**config.mk**
```make
export PLATFORM = asap7
export DESIGN_NAME = sad_trigger_multi
export DESIGN_NICKNAME = d
export VERILOG_FILES = /design/src/rtl/sad_trigger_multi.sv
export SDC_FILE = /design/constraint.sdc
export NUM_CORES = 2
export LEC_CHECK = 0
export ABC_AREA = 1
export BUFFER_PORTS_ARGS = -buffer_cell BUFx3_ASAP7_75t_R
export CAP_MARGIN = 20
export CORE_MARGIN = 3
export CORE_UTILIZATION = 40
export CORNER = BC
export DETAILED_ROUTE_END_ITERATION = 7
export SYNTH_ARGS = -nofsm -noshare
export SYNTH_HDL_FRONTEND = slang
export SYNTH_SLANG_ARGS = --single-unit
```
**constraint.sdc**
```tcl
# times in ps, capacitances in fF
create_clock -name clk_adc -period 295 [get_ports clk_adc]
set_clock_uncertainty 10 [all_clocks]
set_input_delay 29.5 -clock clk_adc [delete_from_list [all_inputs] [get_ports clk_adc]]
set_output_delay 29.5 -clock clk_adc [all_outputs]
set_load 1 [all_outputs]
```
**src/rtl/sad_trigger_multi.sv**
```systemverilog
// Streaming sum-of-absolute-differences pattern-match trigger on the ADC clock.
// A sliding N-sample window is compared against a programmable reference with a
// per-slot compare mask. The masked SAD comes out of a registered adder tree, and
// a match (SAD < threshold) fires a programmable-length trigger pulse. Holdoff,
// one-shot/multi-shot operation, a window-fill guard and min-SAD capture are also
// provided.
`timescale 1ns/1ps

module sad_trigger_multi #(
    parameter int pREF_SAMPLES     = 32,
    parameter int pBITS_PER_SAMPLE = 12,
    parameter int pSUM_WIDTH       = pBITS_PER_SAMPLE + $clog2(pREF_SAMPLES)
) (
    input  logic                            clk_adc,
    input  logic                            reset_n,
    input  logic [pBITS_PER_SAMPLE-1:0]     adc_datain,
    input  logic                            sample_en,
    input  logic                            armed_and_ready,
    input  logic                            ref_wr,
    input  logic [$clog2(pREF_SAMPLES)-1:0] ref_addr,
    input  logic [pBITS_PER_SAMPLE-1:0]     ref_data,
    input  logic                            ref_en,
    input  logic [pSUM_WIDTH-1:0]           threshold,
    input  logic                            multiple_triggers,
    input  logic [15:0]                     holdoff,
    input  logic [3:0]                      trigger_len,
    output logic                            trigger,
    output logic                            triggered,
    output logic [7:0]                      num_triggers,
    output logic [pSUM_WIDTH-1:0]           sad_value,
    output logic [pSUM_WIDTH-1:0]           sad_min
);

    localparam int N         = pREF_SAMPLES;
    localparam int B         = pBITS_PER_SAMPLE;
    localparam int SW        = pSUM_WIDTH;
    localparam int LVLS      = $clog2(N);
    localparam int P         = 1 << LVLS;          // tree width, zero-padded
    localparam int FW        = $clog2(N + 1);
    localparam int pLATENCY  = LVLS + 3;           // last sample edge to trigger rise

    // Unsigned absolute difference of two samples.
    function automatic logic [B-1:0] abs_diff(input logic [B-1:0] a, input logic [B-1:0] b);
        return (a >= b) ? (a - b) : (b - a);
    endfunction

    // Saturating increment for the fire counter.
    function automatic logic [7:0] sat_inc8(input logic [7:0] v);
        return (v == 8'hFF) ? v : (v + 8'd1);
    endfunction

    logic armed;
    logic arm_d;
    logic arm_rise;
    logic [FW-1:0] fill_q;
    logic [FW-1:0] fill_nxt;

    logic [B-1:0]  ref_q   [N];
    logic [N-1:0]  mask_q;
    logic [B-1:0]  win_p0  [N];
    logic          vld_p0;
    logic [B-1:0]  diff_p1 [N];
    logic [pLATENCY-3:0] vld_sr;       // [0] = diff stage, then one bit per tree level
    logic [SW-1:0] leaf    [P];
    logic [SW-1:0] child_l [P-1];
    logic [SW-1:0] child_r [P-1];
    logic [SW-1:0] sum_tree[P-1];      // heap layout, [0] is the root
    logic          vld_root;
    logic          match_p;
    logic          fire;
    logic [3:0]    pulse_cnt;
    logic [15:0]   holdoff_cnt;

    assign armed    = armed_and_ready;
    assign arm_rise = armed && !arm_d;
    assign vld_root = vld_sr[pLATENCY-3];

    // Arm edge detector.
    always_ff @(posedge clk_adc or negedge reset_n) begin
        if (!reset_n) arm_d <= 1'b0;
        else          arm_d <= armed;
    end

    // Fill count: zero while disarmed, counts accepted samples while armed, saturating at N.
    always_comb begin
        fill_nxt = fill_q;
        if (!armed)
            fill_nxt = '0;
        else if (sample_en && (fill_q != FW'(N)))
            fill_nxt = fill_q + 1'b1;
    end

    // Fill counter register.
    always_ff @(posedge clk_adc or negedge reset_n) begin
        if (!reset_n) fill_q <= '0;
        else          fill_q <= fill_nxt;
    end

    // Reference and compare-mask storage, writable at any time.
    always_ff @(posedge clk_adc or negedge reset_n) begin
        if (!reset_n) begin
            for (int i = 0; i < N; i++) ref_q[i] <= '0;
            mask_q <= '0;
        end else if (ref_wr && (int'(ref_addr) < N)) begin
            ref_q[ref_addr]  <= ref_data;
            mask_q[ref_addr] <= ref_en;
        end
    end

    // Stage p0: sliding window, slot 0 oldest; tag valid once N armed samples are in.
    always_ff @(posedge clk_adc or negedge reset_n) begin
        if (!reset_n) begin
            for (int i = 0; i < N; i++) win_p0[i] <= '0;
            vld_p0 <= 1'b0;
        end else begin
            if (sample_en) begin
                for (int i = 0; i < N - 1; i++) win_p0[i] <= win_p0[i + 1];
                win_p0[N-1] <= adc_datain;
            end
            vld_p0 <= armed && sample_en && (fill_nxt == FW'(N));
        end
    end

    // Stage p1: masked per-slot absolute differences.
    always_ff @(posedge clk_adc or negedge reset_n) begin
        if (!reset_n) begin
            for (int i = 0; i < N; i++) diff_p1[i] <= '0;
        end else begin
            for (int i = 0; i < N; i++)
                diff_p1[i] <= mask_q[i] ? abs_diff(win_p0[i], ref_q[i]) : '0;
        end
    end

    // Tree leaves: real slots zero-extended, padding slots tied to zero.
    for (genvar j = 0; j < P; j++) begin : g_leaf
        if (j < N) begin : g_real
            assign leaf[j] = SW'(diff_p1[j]);
        end else begin : g_pad
            assign leaf[j] = '0;
        end
    end

    // Child selection for each internal tree node.
    for (genvar i = 0; i < P - 1; i++) begin : g_node
        localparam int CL = 2 * i + 1;
        if (CL >= P - 1) begin : g_from_leaf
            assign child_l[i] = leaf[CL - (P - 1)];
            assign child_r[i] = leaf[CL + 1 - (P - 1)];
        end else begin : g_from_node
            assign child_l[i] = sum_tree[CL];
            assign child_r[i] = sum_tree[CL + 1];
        end
    end

    // Stages p2..: one registered adder level per tree depth.
    always_ff @(posedge clk_adc or negedge reset_n) begin
        if (!reset_n) begin
            for (int i = 0; i < P - 1; i++) sum_tree[i] <= '0;
        end else begin
            for (int i = 0; i < P - 1; i++) sum_tree[i] <= child_l[i] + child_r[i];
        end
    end

    // Valid tags ride alongside diff and tree stages; disarm flushes them.
    always_ff @(posedge clk_adc or negedge reset_n) begin
        if (!reset_n)    vld_sr <= '0;
        else if (!armed) vld_sr <= '0;
        else             vld_sr <= {vld_sr[pLATENCY-4:0], vld_p0};
    end

    // Compare stage: register the match and capture SAD / minimum SAD.
    always_ff @(posedge clk_adc or negedge reset_n) begin
        if (!reset_n) begin
            match_p   <= 1'b0;
            sad_value <= '0;
            sad_min   <= '1;
        end else begin
            match_p <= armed && vld_root && (sum_tree[0] < threshold);
            if (arm_rise) begin
                sad_min <= '1;
            end else if (armed && vld_root) begin
                sad_value <= sum_tree[0];
                if (sum_tree[0] < sad_min) sad_min <= sum_tree[0];
            end
        end
    end

    assign fire = match_p && armed && (holdoff_cnt == 16'd0) && !trigger
                  && (multiple_triggers || (num_triggers == 8'd0));

    // Trigger stage: pulse generation, holdoff timing and fire statistics.
    always_ff @(posedge clk_adc or negedge reset_n) begin
        if (!reset_n) begin
            trigger      <= 1'b0;
            pulse_cnt    <= '0;
            holdoff_cnt  <= '0;
            triggered    <= 1'b0;
            num_triggers <= '0;
        end else begin
            if (!armed) begin
                trigger   <= 1'b0;
                pulse_cnt <= '0;
            end else if (fire) begin
                trigger   <= 1'b1;
                pulse_cnt <= (trigger_len == 4'd0) ? 4'd0 : (trigger_len - 4'd1);
            end else if (trigger) begin
                if (pulse_cnt == 4'd0) trigger <= 1'b0;
                else                   pulse_cnt <= pulse_cnt - 4'd1;
            end

            if (arm_rise)
                holdoff_cnt <= '0;
            else if (fire)
                holdoff_cnt <= holdoff;
            else if (holdoff_cnt != 16'd0)
                holdoff_cnt <= holdoff_cnt - 16'd1;

            if (arm_rise) begin
                triggered    <= 1'b0;
                num_triggers <= '0;
            end else if (fire) begin
                triggered    <= 1'b1;
                num_triggers <= sat_inc8(num_triggers);
            end
        end
    end

endmodule

```
==> results.py <==
metrics = {
    "worst_setup_path": {
        "critPathLaunchType": "register",
        "critical_path.max_fanout": 5,
        "crit_path_end_kind": "register",
        "critPathArrivalTime_ps": 380,
        "cp.required_ps": 382,
        "path_class": "register to register",
    },
    "sta": {
        "finalWorstSetupSlack_ps": 2.10,
        "maxSlewViolCount": 0,
        "max_freq_mhz": 3410,
        "setup_viol": 0,
        "hold-worst-slack_ps": 21.7,
        "period_share_pct": 99.3,
        "final_hold_viol_count": 0,
        "min_period_ps": 293,
        "tightestPinTransition_ps": 177,
        "relSlewSlack_pct": 44.6,
    },
    "floorplan": {
        "core_um2": 4980,
        "rows": 261,
        "start_util_pct": 40.2,
        "die_h_um": 76.7,
        "io_pins": 117,
        "die-area_um2": 5890,
        "die_x_um": 76.7,
    },
    "final_layout": {
        "antenna_cells": 0,
        "design_area_um2": 2220,
        "nets": 18400,
        "synthToLayoutAreaGrowth_pct": 11.1,
        "layout-drive-gt1-share_pct": 19.4,
    },
    "route": {
        "wire_per_inst_um": 2.46,
        "via_per_inst": 7.23,
        "antenna_left": 0,
        "drcViolationCount": 0,
        "via_count": 138000,
        "drt_wl_total_um": 47100,
        "drt-initial-drc-count": 2445,
        "drt_first_pass_iters": 5,
    },
    "synth": {
        "syn_area_um2": 2000,
        "yosysSeqAreaShare_pct": 32.0,
        "synthFlopType": "DFFASRHQNx1",
        "synth_fa_ha_area_share_pct": 2.02,
        "synth-xor-area-share_pct": 8.16,
        "ys_warn_count": 1,
        "syn_avg_cell_area_um2": 0.128,
        "ys_types": 45,
        "ys_ff_latch": 1692,
        "synth_compound_area_share_pct": 25.1,
        "async_reset_ff_share_pct": 100,
        "synth-simple-area-share_pct": 26.3,
        "syn_inst": 15700,
        "synth_comb_area_leader": "simple AND/OR/NAND/NOR gates",
    },
    "grt": {
        "busiest_layer": "M2",
        "grtUsagem4_pct": 1.39,
        "grt.total_usage_pct": 9.37,
        "grt_util_m2_pct": 22.9,
        "grt_pass1_vias": 122000,
        "m3_usage_pct": 19.9,
        "grt_start_max_net_pins": 90,
        "grt_first_pass_wirelength_um": 70500,
        "grt_overflow": 0,
    },
    "job": {
        "drv_cap": 0,
    },
    "power": {
        "p_seq_share_pct": 23.5,
        "switching_share_pct": 47.1,
        "power_switching_uw": 25500,
        "pwr-share-comb_pct": 61.1,
        "peakVddDrop_uv": 14400,
        "p_int_uw": 28600,
        "clkPwrFrac_pct": 15.4,
        "cellPowerDensity_nw_per_um2": 24300,
        "p_leak_uw": 1.19,
    },
    "placed_design": {
        "port_buffers": 116,
        "dp_hpwl_um": 38300,
        "dp_slack_ps": 12.4,
        "place_area_um2": 2130,
        "place_congestion": 0.613,
    },
    "clocking": {
        "clk_pin_slew_worst_paths_ps": 17,
        "clock_latency_ps": 107,
        "cts_made_buffers": 99,
        "clk_path_buf_depth": 4,
        "cts_tree": "done",
        "cts.sinks": 1692,
        "root_buffer": "BUFx16f",
        "h-tree-depth": 3,
    },
    "status": {
        "outcome": "completed",
    },
    "hold_path": {
        "min_path_type": "register to register",
    },
}
## power by group through the flow
| stage | Clock, uW | Sequential [uW] | Combinational [uW] |
|---|---|---|---|
| 2_1_floorplan | 0 | 12300 | 29000 |
| 3_3_place_gp | 0 | 12900 | 32600 |
| 3_5_place_dp | 0 | 12900 | 32700 |
| 4_1_cts | 8470 | 12700 | 33000 |
| 5_1_grt | 8730 | 12900 | 34500 |
| 6_report | 8350 | 12700 | 33000 |
## area by class of cell
class                           instances  area, um^2
Sequential cell                      1692         641
Tap cell                              785        22.9
Clock inverter                         49        8.85
Timing Repair Buffer                 1173        99.8
Clock buffer                          127        47.3
Inverter                             2163        97.7
Tie cell                             1692        74.0
Fill cell                           25700        2760
Multi-Input combinational cell      11400        1230
## cells in the final DEF (no fill, tap or decap), types with 11 or more instances in the layout
master / count
NOR3x1: 362
NOR2x1: 2635
NOR2x2: 73
AND3x1: 197
NAND2x2: 66
AOI21x1: 1617
CKINVDCx5p33: 11
OR2x2: 75
MAJx2: 124
BUFx24: 90
XNOR2x2: 332
TIEHIx1: 1692
NOR3x2: 15
INVx4: 25
INVx3: 22
BUFx2: 493
AOI211x1: 44
BUFx6f: 68
FAx1: 118
DFFASRHQNx1: 1692
INVx1: 2034
AND2x2: 276
OAI21x1: 1234
BUFx3: 616
INVx5: 15
NAND3x1: 48
INVx2: 90
XOR2x2: 687
AOI22x1: 23
AO21x1: 1249
NAND2x1: 1784
AO221x1: 14
BUFx12: 17
OA21x2: 403
OA211x2: 19
## critical path: stages (launching register included)
cell         delay [ps]
DFFASRHQNx1          49
BUFx6f               18
AND2x2               15
OR4x1                31
NOR3x1               14
BUFx2                17
AOI21x1               7
BUFx2                15
OAI21x1               8
BUFx2                14
BUFx2                12
BUFx2                13
NOR3x1                7
BUFx2                15
BUFx2                12
BUFx2                13
BUFx2                13
## layer usage
metal	up-vias	wire length [um]
M7	-	0
M6	0	0
M3	5276	24000
M4	313	3290
M2	79400	19100
M1	53300	-
M5	0	730
## worst paths after layout
check,depth (start not counted),from,to,slack (ps)
min in group asynchronous,7,reset_n,ref_q[341]$_DFFE_PN0P_,31
setup reg to reg,16,sum_tree[518]$_DFF_PN0_,match_p$_DFF_PN0_,2
hold / removal,1,vld_sr[1]$_DFF_PN0_,vld_sr[2]$_DFF_PN0_,22
hold reg to reg,1,vld_sr[1]$_DFF_PN0_,vld_sr[2]$_DFF_PN0_,22
max in group asynchronous,9,reset_n,ref_q[200]$_DFFE_PN0P_,128
setup / recovery,16,sum_tree[518]$_DFF_PN0_,match_p$_DFF_PN0_,2
## cells by family after synthesis
kind of cell	count (synthesis)
simple gates	5546
compound gates	4629
buf+inv	2554
flops	1692
xor+xnor	1019
fa+ha+maj	242
other cells	1
## sequential cells by signal, indices dropped and copies added, names as in the netlist, 4 cells and up
| register | flops |
|---|---|
| child_l | 398 |
| child_r | 398 |
| fill_q | 6 |
| holdoff_cnt | 16 |
| mask_q | 32 |
| num_triggers | 8 |
| pulse_cnt | 4 |
| ref_q | 384 |
| sad_min | 17 |
| sad_value | 17 |
| sum_tree | 17 |
| vld_sr | 6 |
| win_p0 | 384 |
## metrics by stage
| step | total power (uW) | util, % | TNS [ps] | cells |
|---|---|---|---|---|
| 6_report | 54100 | 44.7 | 0 | 19100 |
| 5_1_grt | 56100 | 44.7 | -2.24 | 19100 |
| 4_1_cts | 54200 | 44.6 | 0 | 19100 |
| 3_5_place_dp | 45600 | 42.8 | 0 | 18400 |
| 3_3_place_gp | 45500 | 42.8 | 0 | 18400 |
| 2_1_floorplan | 41300 | - | 0 | 17400 |
## repair_timing
item                                    4_1_cts  5_1_grt
hold endpoints to repair                   2562        0
hold buffers                                487        0
resized for setup                             0        7
endpoints found under the setup margin        0       34
setup buffers                                 0       18
## Yosys cell counts (all sizes together), types with 197 or more instances
cell type	n	area share (%)
AND2	276	1.2
AND3	197	0.86
AO21	1249	5.5
AOI21	1617	9.4
BUF	391	1.5
DFFASRHQN	1692	32
INV	2163	4.9
NAND2	1850	8.3
NOR2	2708	12
NOR3	377	3.1
OA21	403	2.1
OAI21	1234	7.2
XNOR2	332	2.7
XOR2	687	5.5
Power figures use the tool's default switching activity.
